==> config.mk <==
export PLATFORM = asap7
export DESIGN_NAME = mc_sequencer
export DESIGN_NICKNAME = d
export VERILOG_FILES = /design/src/rtl/mc_ctrl_pkg.sv /design/src/rtl/mc_op_decode.sv /design/src/rtl/mc_sequencer.sv
export SDC_FILE = /design/constraint.sdc
export NUM_CORES = 1
export LEC_CHECK = 0
export ABC_AREA = 1
export BUFFER_PORTS_ARGS = -buffer_cell BUFx2_ASAP7_75t_R
export CAP_MARGIN = 20
export CORE_AREA = 0.8 0.8 7.8 8
export CORNER = BC
export CTS_BUF_LIST = BUFx8_ASAP7_75t_R BUFx16f_ASAP7_75t_R
export DETAILED_ROUTE_END_ITERATION = 10
export DIE_AREA = 0 0 8.6 8.8
export PLACE_DENSITY_LB_ADDON = 0.25
export SETUP_SLACK_MARGIN = 2.0
export SYNTH_ARGS = -nofsm -noshare
export SYNTH_HDL_FRONTEND = slang
export SYNTH_SLANG_ARGS = --single-unit
==> constraint.sdc <==
# times in ps, capacitances in fF
create_clock -name Clk -period 230 [get_ports Clk]
set_input_delay 23 -clock Clk [delete_from_list [all_inputs] [get_ports Clk]]
set_output_delay 23 -clock Clk [all_outputs]
set_load 2 [all_outputs]
==> src/rtl/mc_ctrl_pkg.sv <==
// Shared encodings for the multi-cycle MIPS control sequencer.
// Latency: n/a (types and constants only).
// Backpressure: n/a.
package mc_ctrl_pkg;

    // Registered 3-bit sequencer state.
    typedef enum logic [2:0] {
        ST_IDLE   = 3'd0,
        ST_FETCH  = 3'd1,
        ST_DECODE = 3'd2,
        ST_EXEC   = 3'd3,
        ST_MEM    = 3'd4,
        ST_WB     = 3'd5,
        ST_HALT   = 3'd6
    } state_t;

    // Opcode field values understood by the sequencer.
    localparam logic [5:0] OP_ADD = 6'd1;
    localparam logic [5:0] OP_SUB = 6'd3;
    localparam logic [5:0] OP_AND = 6'd5;
    localparam logic [5:0] OP_OR  = 6'd7;
    localparam logic [5:0] OP_LW  = 6'd4;
    localparam logic [5:0] OP_SW  = 6'd2;

    // ALUOp codes presented to the datapath ALU.
    localparam logic [1:0] ALUOP_AND = 2'd0;
    localparam logic [1:0] ALUOP_OR  = 2'd1;
    localparam logic [1:0] ALUOP_ADD = 2'd2;
    localparam logic [1:0] ALUOP_SUB = 2'd3;

    // Opcode decode result.
    typedef struct packed {
        logic       legal;
        logic       is_rtype;
        logic       is_load;
        logic       is_store;
        logic [1:0] alu_op;
    } op_dec_t;

endpackage

==> src/rtl/mc_op_decode.sv <==
// Opcode classifier: legality, instruction class and ALUOp.
// Latency: purely combinational.
// Backpressure: none.
module mc_op_decode
    import mc_ctrl_pkg::*;
(
    input  logic [5:0] opcode,
    output op_dec_t    dec
);

    // Map each known opcode to its class and ALU operation; unknown stays illegal.
    always_comb begin
        dec = '0;
        case (opcode)
            OP_ADD: begin dec.legal = 1'b1; dec.is_rtype = 1'b1; dec.alu_op = ALUOP_ADD; end
            OP_SUB: begin dec.legal = 1'b1; dec.is_rtype = 1'b1; dec.alu_op = ALUOP_SUB; end
            OP_AND: begin dec.legal = 1'b1; dec.is_rtype = 1'b1; dec.alu_op = ALUOP_AND; end
            OP_OR:  begin dec.legal = 1'b1; dec.is_rtype = 1'b1; dec.alu_op = ALUOP_OR;  end
            OP_LW:  begin dec.legal = 1'b1; dec.is_load  = 1'b1; dec.alu_op = ALUOP_ADD; end
            OP_SW:  begin dec.legal = 1'b1; dec.is_store = 1'b1; dec.alu_op = ALUOP_ADD; end
            default: dec = '0;
        endcase
    end

endmodule

==> src/rtl/mc_sequencer.sv <==
// Multi-cycle MIPS control FSM (FETCH/DECODE/EXEC/MEM/WB) sharing one memory port; optional perf counters via MC_SEQ_PERF_EN.
// Latency: R-type and store 4 cycles, load 5 cycles with MemReady high; each MemReady-low cycle adds one.
// Backpressure: FETCH/MEM hold their request until MemReady; MEM_WAIT_MAX consecutive waits halt with MemTimeout.
module mc_sequencer
    import mc_ctrl_pkg::*;
#(
    parameter int unsigned MEM_WAIT_MAX = 15,
    parameter int unsigned CNT_W        = 32
) (
    input  logic             Clk,
    input  logic             Reset,
    input  logic             Run,
    input  logic [5:0]       Opcode,
    input  logic             MemReady,
    output logic             IorD,
    output logic             MemRead,
    output logic             MemWrite,
    output logic             IRWrite,
    output logic             PCWrite,
    output logic             RegDst,
    output logic             ALUSrc,
    output logic [1:0]       ALUOp,
    output logic             MemToReg,
    output logic             RegWrite,
    output logic             IllegalOp,
    output logic             MemTimeout,
    output logic             Busy,
    output logic [CNT_W-1:0] InstrCount,
    output logic [CNT_W-1:0] CycleCount
);

    // Wait counter just wide enough to reach MEM_WAIT_MAX.
    localparam int WCW = (MEM_WAIT_MAX < 2) ? 1 : $clog2(MEM_WAIT_MAX + 1);
    localparam logic [WCW:0] WAIT_LIM = (WCW + 1)'(MEM_WAIT_MAX);
    localparam logic [WCW:0] WAIT_ONE = (WCW + 1)'(1);

    state_t         state_q, state_d;
    logic [5:0]     opcode_q, opcode_d;
    logic [WCW-1:0] wait_cnt_q, wait_cnt_d;
    logic           illegal_q, illegal_d;
    logic           timeout_q, timeout_d;

    logic [WCW:0]   wait_inc;
    logic           wait_expired;
    logic [5:0]     dec_opcode;
    op_dec_t        dec;
    logic           busy;

    // In DECODE the live opcode is judged; afterwards the latched copy drives the strobes.
    assign dec_opcode = (state_q == ST_DECODE) ? Opcode : opcode_q;

    mc_op_decode u_op_decode (
        .opcode (dec_opcode),
        .dec    (dec)
    );

    // This wait cycle would be the MEM_WAIT_MAX-th consecutive one (never when the limit is 0).
    assign wait_inc     = {1'b0, wait_cnt_q} + WAIT_ONE;
    assign wait_expired = (MEM_WAIT_MAX != 0) && (wait_inc == WAIT_LIM);
    assign busy         = (state_q != ST_IDLE) && (state_q != ST_HALT);

    // State, latched opcode, wait counter and sticky flags; Reset beats everything.
    always_ff @(posedge Clk) begin
        if (Reset) begin
            state_q    <= ST_IDLE;
            opcode_q   <= '0;
            wait_cnt_q <= '0;
            illegal_q  <= 1'b0;
            timeout_q  <= 1'b0;
        end else begin
            state_q    <= state_d;
            opcode_q   <= opcode_d;
            wait_cnt_q <= wait_cnt_d;
            illegal_q  <= illegal_d;
            timeout_q  <= timeout_d;
        end
    end

    // Next state and per-state datapath strobes.
    always_comb begin
        state_d    = state_q;
        opcode_d   = opcode_q;
        wait_cnt_d = '0;
        illegal_d  = illegal_q;
        timeout_d  = timeout_q;
        IorD       = 1'b0;
        MemRead    = 1'b0;
        MemWrite   = 1'b0;
        IRWrite    = 1'b0;
        PCWrite    = 1'b0;
        RegDst     = 1'b0;
        ALUSrc     = 1'b0;
        ALUOp      = ALUOP_AND;
        MemToReg   = 1'b0;
        RegWrite   = 1'b0;
        case (state_q)
            ST_IDLE: begin
                if (Run) state_d = ST_FETCH;
            end
            ST_FETCH: begin
                MemRead = 1'b1;
                if (MemReady) begin
                    IRWrite = 1'b1;
                    PCWrite = 1'b1;
                    state_d = ST_DECODE;
                end else if (wait_expired) begin
                    timeout_d = 1'b1;
                    state_d   = ST_HALT;
                end else begin
                    wait_cnt_d = wait_inc[WCW-1:0];
                end
            end
            ST_DECODE: begin
                opcode_d = Opcode;
                if (dec.legal) begin
                    state_d = ST_EXEC;
                end else begin
                    illegal_d = 1'b1;
                    state_d   = ST_HALT;
                end
            end
            ST_EXEC: begin
                ALUOp   = dec.alu_op;
                ALUSrc  = dec.is_load | dec.is_store;
                state_d = (dec.is_load | dec.is_store) ? ST_MEM : ST_WB;
            end
            ST_MEM: begin
                IorD     = 1'b1;
                ALUSrc   = 1'b1;
                ALUOp    = ALUOP_ADD;
                MemRead  = dec.is_load;
                MemWrite = dec.is_store;
                if (MemReady) begin
                    if (dec.is_load) state_d = ST_WB;
                    else             state_d = Run ? ST_FETCH : ST_IDLE;
                end else if (wait_expired) begin
                    timeout_d = 1'b1;
                    state_d   = ST_HALT;
                end else begin
                    wait_cnt_d = wait_inc[WCW-1:0];
                end
            end
            ST_WB: begin
                // ALU controls stay as in EXEC so the result is stable while it is written.
                RegWrite = 1'b1;
                RegDst   = dec.is_rtype;
                MemToReg = dec.is_load;
                ALUOp    = dec.alu_op;
                ALUSrc   = dec.is_load | dec.is_store;
                state_d  = Run ? ST_FETCH : ST_IDLE;
            end
            ST_HALT: begin
                state_d = ST_HALT;
            end
            default: begin
                state_d = ST_IDLE;
            end
        endcase
    end

    assign IllegalOp  = illegal_q;
    assign MemTimeout = timeout_q;
    assign Busy       = busy;

`ifdef MC_SEQ_PERF_EN
    localparam logic [CNT_W-1:0] CNT_ONE = CNT_W'(1);

    logic [CNT_W-1:0] instr_cnt_q, instr_cnt_d;
    logic [CNT_W-1:0] cycle_cnt_q, cycle_cnt_d;
    logic             instr_ret;

    // An instruction retires when WB is left or a store's memory access completes.
    always_comb begin
        instr_ret   = (state_q == ST_WB) || ((state_q == ST_MEM) && dec.is_store && MemReady);
        instr_cnt_d = instr_ret ? (instr_cnt_q + CNT_ONE) : instr_cnt_q;
        cycle_cnt_d = busy ? (cycle_cnt_q + CNT_ONE) : cycle_cnt_q;
    end

    // Free-running, wrapping performance counters.
    always_ff @(posedge Clk) begin
        if (Reset) begin
            instr_cnt_q <= '0;
            cycle_cnt_q <= '0;
        end else begin
            instr_cnt_q <= instr_cnt_d;
            cycle_cnt_q <= cycle_cnt_d;
        end
    end

    assign InstrCount = instr_cnt_q;
    assign CycleCount = cycle_cnt_q;
`else
    assign InstrCount = '0;
    assign CycleCount = '0;
`endif

endmodule

# Word level (Yosys, flattened, before mapping)
# Cells that the tools add are included.
dict set report totals {
  input_bits 10
  ff_bits 15
}
dict set report classes {
  n_bitwise 4
  eq_ne 15
  n_reduce_logical 11
  n_mux 25
  addsub 1
}
# op count
set op_table {}
lappend op_table {{case mux 3 bit (7 select lines)} 1}
lappend op_table {{equality test 6 x 3 -> 1 bit, second input constant} 3}
lappend op_table {{2-to-1 mux 3 bit} 6}
lappend op_table {{2-to-1 mux 1 bit} 13}
lappend op_table {{equality test 6 x 2 -> 1 bit, second input constant} 2}
lappend op_table {{equality test 3 bit, second input constant} 3}
lappend op_table {{OR reduction 4 bit} 2}
lappend op_table {{equality test 3 x 2 -> 1 bit, second input constant} 2}
lappend op_table {{equality test 6 x 1 -> 1 bit, second input constant} 1}
lappend op_table {{2-to-1 mux 6 bit} 1}
lappend op_table {{case mux 2 bit (3 select lines)} 1}
lappend op_table {{OR reduction 6 bit} 1}
lappend op_table {{adder 4 x 1 -> 5 bit, second input constant} 1}
lappend op_table {{equality test 5 x 4 -> 1 bit, second input constant} 1}
lappend op_table {{case mux 1 bit (2 select lines)} 2}
lappend op_table {{case mux 2 bit (2 select lines)} 1}
lappend op_table {{OR reduction 2 bit} 2}
lappend op_table {{equality test 3 x 1 -> 1 bit, second input constant} 1}
lappend op_table {{logical NOT 3 bit} 1}
lappend op_table {{inequality test 3 bit, second input constant} 1}
lappend op_table {{NOT 1 bit} 3}
lappend op_table {{AND reduction 3 bit} 1}
lappend op_table {{nonzero test 3 bit} 1}
lappend op_table {{OR reduction 3 bit} 1}
lappend op_table {{4 further kinds} 4}

# Depth between registers and ports, before layout
# Gate-level depths: netlist (run 1).
dict set report depth {
  word_depth 7
  depth_mapped 10
  depth_no_buf 9
}

# Modules after synthesis
# A second synthesis (run 1) with hierarchy kept.
dict set report unflattened {
  hier_cells 201
  hier_area_um2 20.412
}
# module area_each_um2 seq_area_each_um2 instances cells_per_inst
set by_module_without_submodules {}
lappend by_module_without_submodules {mc_sequencer 18.502 4.374 1 184}
lappend by_module_without_submodules {mc_op_decode 1.910 0.000 1 17}

# Worst setup path before layout (run 1)
# No wires, ideal clock.
dict set report synth_timing {
  path_type {register to output}
  from {register state_q[0]}
  to {output port ALUOp[1]}
  n_path_buf 0
  required_ps 207.0
  path_slack_ps 4.4
  path_stages_with_launch 9
  t_arrival_ps 202.6
  path_cell_list {DFFHQNx1 -> INVx4 -> NOR2x2 -> NAND2x2 -> OAI21x1 -> NAND3x1 -> AOI21x1 -> AO21x2 -> AO21x2}
}
dict set report synth_between {
  elab_chain_cells 6
  word_cells_on_any_way 14
  cone_classes {9 x eq/ne; 3 x mux; 2 x reduce/logical}
}
# item line_no
set synth_rtl {}
lappend synth_rtl {{start: declaration} mc_sequencer.sv:37} ;# state_t state_q, state_d;
lappend synth_rtl {{start signal: assignment} mc_sequencer.sv:71} ;# state_q <= state_d;
lappend synth_rtl {{equality test 3 x 2 -> 1 bit} mc_sequencer.sv:50} ;# assign dec_opcode = (state_q == ST_DECODE) ? Opcode : opcode_q;
lappend synth_rtl {{2-to-1 mux 6 bit} -}
lappend synth_rtl {{equality test 6 x 1 -> 1 bit, or another cell as far along} mc_op_decode.sv:14} ;# case (opcode)
lappend synth_rtl {{OR reduction 3 bit (no line)} -}
lappend synth_rtl {{case mux 2 bit (3 select lines)} mc_op_decode.sv:14}
lappend synth_rtl {{case mux 2 bit (2 select lines) *} mc_sequencer.sv:96} ;# case (state_q)
lappend synth_rtl {{end: declaration} mc_sequencer.sv:22} ;# output logic [1:0] ALUOp,
# Every way passes the cells marked *; elsewhere a longest branch is shown, timed or not.

# Worst setup path in the final report (run 1)
dict set report layout_timing {
  from {register state_q[1]}
  to {output port ALUOp[1]}
}
# Same word-level chain as after synthesis.

==> metrics.txt, run 1 <==
outcome=finished with violations; failing checks=negative setup slack; Total GRT Usage=6.74%; vias in the first global route=1,603; Worst Setup End Kind=primary output; CTS Hold Bufs=0; crit-path max FO=5; drt total wl=405 um; CP cell instances=INVx3 > NAND2x2 > BUFx6f > OAI21x1 > OAI21x1 > NAND3x1 > AOI21x1 > AO21x2 > AO21x2 > BUFx3; Routed Antenna Nets=0; fin worst setup slack=-28.0 ps; std cell rows=26; M2 wire length=149 um; Buffers on Ports=23; count leader, synth=BUFx2; DRT Pass-1 Iters=2; register bit total from synthesis=15; Mapped Area=22.7 um2; Die H=8.80 um; synth cell count leaders=68 x BUFx2, 27 x INVx1, 20 x OAI21x1, 16 x NOR2x1, 15 x DFFHQNx1; top-area cell type share of the netlist area=21.9%; die area=75.7 um2; core area=48.9 um2; total gr overflow=0; nets@finish=279; Slew headroom=80.0%; Synth-to-Final Area Change=16.7%; design area=26.5 um2; hpwl dp=331 um; global-route wire length before repair=678 um; Crit Path Class=flip-flop to primary output; vias=1,631; Power Internal=0.326 mW; CTS max path bufs=2; RSZ-0062 raised after global routing=true; # DRC=0; WL M4=58 um; share of cells above drive strength 1=28.4%; TritonCTS Buffers=3; Distinct cells, synth=26; Area after DPL=24.3 um2; slowest stage cell, crit path=DFFHQNx2; cell taking the most area after synthesis=BUFx2; Max Cap Violations=0; clock skew=1.27 ps; clock latency on the worst-skew pair=33 ps; endpoints failing setup=7; CTS tree=done; sw frac=43.0%; H-tree depth=1; Clock Tree Root=BUFx8; Worst EP arrival=235 ps; post-layout min period=258 ps; vias per cell=5.10; Die Wd=8.60 um; Final Cycle Share=112%; hold_ws=9.16 ps; Hold Crit Class=primary input to flip-flop; clock sinks=15; dominant synthesized flop cell=DFFHQNx1; peak supply drop=4.97 mV; kind of cell adding the most delay to the critical path=compound AO/OA/AOI/OAI gates; synthesis warning total=1; Switching Power=0.246 mW; Place WS=-3.63 ps; Final Hold Vio Count=0; initial drt markers=44; I/O pins=88; synthesized instance count=223; Post-synth ARST share=0%; synthesized area per cell=0.102 um2; Crit path largest cell delay=53 ps; clock slew at reported path FFs=10 ps; startpoint type of the worst setup path=flip-flop; sequential element share of the synthesized area=19.3%; clock share of power=16.6%; ranking of synthesized cells by area=BUFx2 22%, DFFHQNx1 19%, OAI21x1 10%; ANT cells=0; Static Leakage=16.2 nW; Seq pwr share=24.5%; combinational power share=58.9%; Slew @ Worst Pin=64.0 ps; wire per inst=1.27 um; WL M3=169 um; worst path bufs/invs=3; gpl congestion=0.524; Slew Limit Fails=0; pin count of the biggest net entering global routing=16; post-layout util=54.1%; Worst EP required=207 ps; Max Clock Freq=3880 MHz; initial core utilization=46.4%; Setup TNS Final=-125 ps; PwrDens=21,600 mW/mm2
-- worst register-to-register path, stage by stage (launching register included) --
cell and delay, ps:
DFFHQNx2 53, INVx3 17, NAND2x2 14, BUFx6f 17
OAI21x1 10, OAI21x1 15, BUFx3 18, NOR3x1 10
BUFx3 14, BUFx3 11, OAI21x1 8, AOI21x1 11
NOR2x1 9, AOI21x1 10
-- power by group through the flow --
stage               Clock [mW]  Sequential, mW  Combinational, mW
CTS                     0.0962           0.140              0.337
detailed placement           0           0.143              0.288
floorplan                    0           0.143              0.256
global placement             0           0.143              0.288
global route             0.100           0.141              0.354
finish                  0.0950           0.140              0.337
-- kinds of logic (layout without fill, tap and decap cells) --
logic type	count (synthesis)	count (layout)	synth area share, %
other	1	64	0.193
and+or+nand+nor	67	68	31.7
xor gates and xnor gates	1	1	0.707
AOI/OAI and AO/OA	37	37	18.3
buffers and inverters	102	83	29.8
DFF	15	15	19.3
-- per-stage QoR --
step           total power [mW]  instances
6_report                  0.572        320
5_1_grt                   0.595        320
4_1_cts                   0.573        320
3_5_place_dp              0.432        301
3_3_place_gp              0.431        301
2_1_floorplan             0.398        286
-- cells in the final DEF (no fill, tap or decap), drive strengths merged --
master,synthesis,layout
TIELO,1,64
BUF,71,51
INV,31,32
OAI21,20,20
NAND2,18,19
NOR2,17,17
DFFHQN,15,15
NAND3,11,11
AND3,8,8
AOI21,7,7
AO21,6,6
AND2,5,5
OR3,3,3
NOR3,3,3
OA21,2,2
AND4,1,1
OR4,1,1
XNOR2,1,1
AO22,1,1
OA211,1,1
-- registers in the layout (all words and copies together), names as in the netlist --
signal,count
IllegalOp,1
MemTimeout,1
wait_cnt_q,4
state_q,3
opcode_q,6
-- routing by layer --
| metal | part of all wire [%] | vias to the layer above | global-route usage, % |
|---|---|---|---|
| M5 | 6.7 | 0 | 3.15 |
| M3 | 42 | 119 | 12.0 |
| M1 | - | 660 | - |
| M4 | 14 | 34 | 3.81 |
| M7 | 0 | - | 0 |
| M6 | 0 | 0 | 0 |
| M2 | 37 | 818 | 14.1 |
-- what timing repair did --
item,4_1_cts,5_1_grt
cloned,1,0
setup buffers,14,2
pin swaps,4,4
endpoints found under the hold margin,0,0
resized for setup,8,1
setup endpoints to repair,7,10
-- layout make-up --
type / instances / area (um2)
Clock buffer: 3 / 0.525
Clock inverter: 1 / 0.0583
Fill cell: 293 / 22.4
Inverter: 31 / 1.46
Multi-Input combinational cell: 106 / 11.7
Sequential cell: 15 / 4.40
Tap cell: 52 / 1.52
Tie cell: 64 / 2.80
Timing Repair Buffer: 48 / 4.04
-- final timing paths --
kind | start | end | slack [ps] | depth (start not counted)
setup / recovery | state_q[1] | ALUOp[1] | -28 | 10
hold / removal | MemReady | state_q[2] | 9 | 3
setup reg to reg | state_q[1] | state_q[0] | 5 | 13
hold reg to reg | IllegalOp | IllegalOp | 38 | 1
(Power assumes the default switching activity.)
==> inputs of run 2 (changes only) <==
- CORE_AREA: 0.8 0.8 7.8 8 -> 0.8 0.8 7.6 7.8
- CTS_CLUSTER_DIAMETER: unset -> 20
- DIE_AREA: 0 0 8.6 8.8 -> 0 0 8.4 8.6
- clock period: 230 -> 310 ps (I/O delays scaled with it)
==> metrics.txt, run 2 (same netlist as run 1, synthesis figures left out) <==
Area after DPL=23.4 um2; Crit Path Class=flip-flop to primary output; hold_ws=15.9 ps; CTS max path bufs=2; CP cell instances=INVx4 > NOR2x2 > NAND2x2 > OAI21x1 > NAND3x1 > AOI21x1 > AO21x2 > AO21x2 > BUFx2; post-layout min period=290 ps; WL M3=163 um; Setup TNS Final=0 ps; Final Cycle Share=93.4%; clock latency on the worst-skew pair=34 ps; initial drt markers=54; most frequent cells in the layout=64 x TIELOx1, 27 x INVx1, 23 x BUFx2; share of cells above drive strength 1=19.8%; peak supply drop=3.68 mV; std cell rows=25; Switching Power=0.171 mW; Placed Instances=289; ANT cells=0; PwrDens=15,500 mW/mm2; combinational power share=52.3%; WL M4=68 um; CP startpoint=state_q[0]; vias=1,489; critical path's most frequent cell=AO21x2; clock skew=1.52 ps; Static Leakage=12.9 nW; global-route wire length before repair=633 um; Max Cap Violations=0; nets@finish=254; Slew headroom=79.3%; Worst EP required=279 ps; clock share of power=19.6%; total gr overflow=0; vias in the first global route=1,500; worst path bufs/invs=2; design area=23.9 um2; pin count of the biggest net entering global routing=16; Clock Tree Root=BUFx8; TritonCTS Buffers=3; hpwl dp=331 um; Die Wd=8.40 um; Slew Limit Fails=0; # DRC=0; total chip power=0.371 mW; CTS tree=done; Buffers on Ports=23; Power Internal=0.200 mW; postcts setup bufs=0; fin worst setup slack=20.5 ps; crit-path max FO=10; Final Hold Vio Count=0; Slew @ Worst Pin=66.3 ps; H-tree depth=1; Cell Count, Final, Fillers Out=293; Synth-to-Final Area Change=5.53%; I/O pins=88; Total GRT Usage=6.89%; HP Start=MemReady; max reg flops=6; Max Clock Freq=3450 MHz; Worst Setup End Kind=primary output; wire per inst=1.32 um; M2 wire length=141 um; post_cts resized=0; clock sinks=15; sw frac=46.2%; Die H=8.60 um; drt total wl=388 um; startpoint type of the worst setup path=flip-flop; die area=72.2 um2; Hold Crit Class=primary input to flip-flop; slowest stage cell, crit path=DFFHQNx1; DRT Pass-1 Iters=3; Worst EP arrival=259 ps; core area=45.6 um2; Reg with most FFs=opcode_q; vias per cell=5.08; leading registers by flop count=opcode_q x6, wait_cnt_q x4, state_q x3; Place WS=56.5 ps; Routed Antenna Nets=0; endpoints failing setup=0; RSZ-0062 raised after global routing=false; commonest non-fill, non-tap cell in the layout=TIELOx1; kind of cell adding the most delay to the critical path=compound AO/OA/AOI/OAI gates; RR Startpoint=state_q[0]; Crit path largest cell delay=56 ps; Seq pwr share=28.2%; post-layout util=52.5%; DR top layer=M5; initial core utilization=49.8%; clock slew at reported path FFs=10 ps; outcome=finished, final reports clean; CTS Hold Bufs=0; gpl congestion=0.521
## run 2: final cells by class
class | count | area [um2]
tie cells | 64 | 2.80
repair buffers | 24 | 1.76
well taps | 50 | 1.46
clock buffers | 3 | 0.525
fillers | 302 | 21.6
clock inverters | 1 | 0.0583
multi-input cells | 105 | 11.5
inverters | 31 | 1.44
flip-flops and latches | 15 | 4.37
## run 2: metal layers
layer,vias to the layer above,track usage [%]
M4,31,4.32
M7,-,0
M5,0,2.56
M3,109,12.3
M6,0,0
M1,609,-
M2,740,14.8
## run 2: final timing paths
| path | endpoint | slack, ps | cells past startpoint |
|---|---|---|---|
| hold / removal | state_q[2] | 16 | 3 |
| hold reg to reg | IllegalOp | 38 | 1 |
| setup / recovery | ALUOp[1] | 20 | 9 |
| setup reg to reg | state_q[0] | 85 | 9 |
## run 2: tightest hold or removal path, cell delays in order
cell	delay, ps
BUFx2	13
AOI21x1	8
AOI21x1	7
## run 2: power groups by stage
stage / clock network (mW) / logic [mW] / registers, mW
3_5_place_dp: 0 / 0.194 / 0.107
3_3_place_gp: 0 / 0.194 / 0.107
2_1_floorplan: 0 / 0.190 / 0.106
4_1_cts: 0.0736 / 0.194 / 0.105
6_report: 0.0725 / 0.194 / 0.105
5_1_grt: 0.0759 / 0.206 / 0.105
==> inputs of run 3 (changes only) <==
- CORE_AREA: 0.8 0.8 7.6 7.8 -> 0.8 0.8 7.3 7.5
- DIE_AREA: 0 0 8.4 8.6 -> 0 0 8.1 8.3
- SYNTH_HIERARCHICAL: unset -> 1
- SYNTH_MINIMUM_KEEP_SIZE: unset -> 0
==> metrics.txt, run 3 <==
outcome=finished, final reports clean; Final Hold Vio Count=0; Reg with most FFs=opcode_q; ranking of synthesized cells by area=BUFx2 24%, DFFHQNx1 21%, NOR2x1 9.0%; post_cts resized=0; clock latency on the worst-skew pair=33 ps; Clock Tree Root=BUFx8; Post-synth ARST share=0%; Mapped Area=20.4 um2; Routed Antenna Nets=0; sequential element share of the synthesized area=21.4%; fin worst setup slack=16.8 ps; gpl congestion=0.483; Area after DPL=20.9 um2; synth cell count leaders=67 x BUFx2, 21 x NOR2x1, 15 x DFFHQNx1; Worst Setup End Kind=primary output; I/O pins=88; Setup TNS Final=0 ps; Worst EP required=279 ps; synthesized area per cell=0.102 um2; dominant synthesized flop cell=DFFHQNx1; peak supply drop=2.43 mV; core area=42.0 um2; area of the multi-input gates=9.55 um2; synthesized instance count=201; Slew headroom=82.3%; endpoints failing setup=0; Crit Path Class=flip-flop to primary output; TritonCTS Buffers=3; RR Startpoint=state_q[1]; nets@finish=232; Slew Limit Fails=0; postcts setup bufs=0; clock skew=1.38 ps; synthesis warning total=33; initial drt markers=3; CP startpoint=state_q[1]; number of fill cells=268; crit-path max FO=13; most frequent cells in the layout=64 x TIELOx1, 23 x BUFx2, 21 x NOR2x1; Synth-to-Final Area Change=5.29%; count leader, synth=BUFx2; vias per cell=4.64; Die Wd=8.10 um; vias=1,248; global-route wire length before repair=501 um; PwrDens=12,300 mW/mm2; Total GRT Usage=5.68%; Max Cap Violations=0; vias in the first global route=1,318; Worst EP arrival=262 ps; total gr overflow=0; clock sinks=15; hpwl dp=278 um; # DRC=0; CTS tree=done; commonest non-fill, non-tap cell in the layout=TIELOx1; Static Leakage=12.3 nW; Slew @ Worst Pin=56.7 ps; Distinct cells, synth=30; Die H=8.30 um; top-area cell type share of the netlist area=23.9%; HP Start=Reset; drt total wl=311 um; std cell rows=24; clock slew at reported path FFs=10 ps; FF-to-FF setup slack=57 ps; die area=67.2 um2; Reg area=4.37 um2; Buffers on Ports=23; RSZ-0062 raised after global routing=false; Final Cycle Share=94.6%; Place WS=52.4 ps; design area=21.5 um2; startpoint type of the worst setup path=flip-flop; H-tree depth=1; share of cells above drive strength 1=27.6%; wire per inst=1.16 um; pin count of the biggest net entering global routing=14; post-layout min period=293 ps; DRT Pass-1 Iters=2; max reg flops=6; leading registers by flop count=opcode_q x6, wait_cnt_q x4, state_q x3; register bit total from synthesis=15; ANT cells=0; CTS max path bufs=2; initial core utilization=48.6%; Hold Crit Class=primary input to flip-flop; Max Clock Freq=3410 MHz; CTS Hold Bufs=0; cell taking the most area after synthesis=BUFx2
[run 3: cell types whose count changed after synthesis, moves of 3 or more]
cell	change
AND2x2	+9
AO21x1	+5
BUFx4f	-3
BUFx6f	+3
INVx1	-13
NAND2x2	-3
NAND3x1	-10
NOR2x1	+5
OAI21x1	-17
OR3x1	-3
[run 3: cell families (layout without fill, tap and decap cells)]
| group | count (synthesis) | in the layout | share of synthesized area, % |
|---|---|---|---|
| buf+inv | 91 | 48 | 31.6 |
| simple gates | 68 | 68 | 32.5 |
| compound gates | 24 | 24 | 12.7 |
| flops | 15 | 15 | 21.4 |
| xor+xnor | 2 | 2 | 1.57 |
| other cells | 1 | 64 | 0.214 |
[run 3: final cells by class]
class / instances / share of cell area (%)
clock buffer: 3 / 2.44
clock inverter: 1 / 0.204
inverter: 20 / 4.82
multi-input combinational: 94 / 44.4
sequential: 15 / 20.4
tap: 48 / 6.51
tie: 64 / 13.0
timing repair buffer: 24 / 8.21
[run 3: path summary, 6_finish.rpt]
check,cells past startpoint,end
max reg2reg,14,state_q[2]
max,11,ALUSrc
min,2,IllegalOp
min reg2reg,1,IllegalOp
[run 3: worst max-delay path, stage by stage (launching register included)]
cell and delay (ps):
DFFHQNx1 53, INVx2 17, AND3x4 32, NOR2x1 9, AO21x2 23, INVx2 10, NOR3x1 11, AND2x2 24
NOR2x1 12, INVx1 7, AO21x1 14, BUFx2 15
[run 3: per-stage QoR]
| stage | hold slack [ps] | total power [mW] | instances | utilization [%] |
|---|---|---|---|---|
| after floorplan | 35.3 | 0.204 | 264 | - |
| after global routing | 13.1 | 0.274 | 269 | 51.2 |
| after detailed placement | 36.3 | 0.196 | 265 | 49.8 |
| after global placement | 36.2 | 0.196 | 265 | 49.8 |
| after CTS | 12.6 | 0.265 | 269 | 51.2 |
| final | 12.0 | 0.263 | 269 | 51.2 |
[run 3: metal layers]
layer  GRT usage [%]  routed length [um]  part of all wire (%)
M3              9.98                 123                    40
M2              10.4                 111                    36
M6                 0                   0                     0
M5              4.25                  31                    10
M7                 0                   0                     0
M4              3.60                  44                    14
[run 3: power breakdown]
part | internal, mW | total [mW] | switching [mW] | leakage, nW
Clock | 0.0445 | 0.0697 | 0.0252 | 0.473
Combinational | 0.0394 | 0.104 | 0.0651 | 9.39
Sequential | 0.0825 | 0.0892 | 0.00672 | 2.46
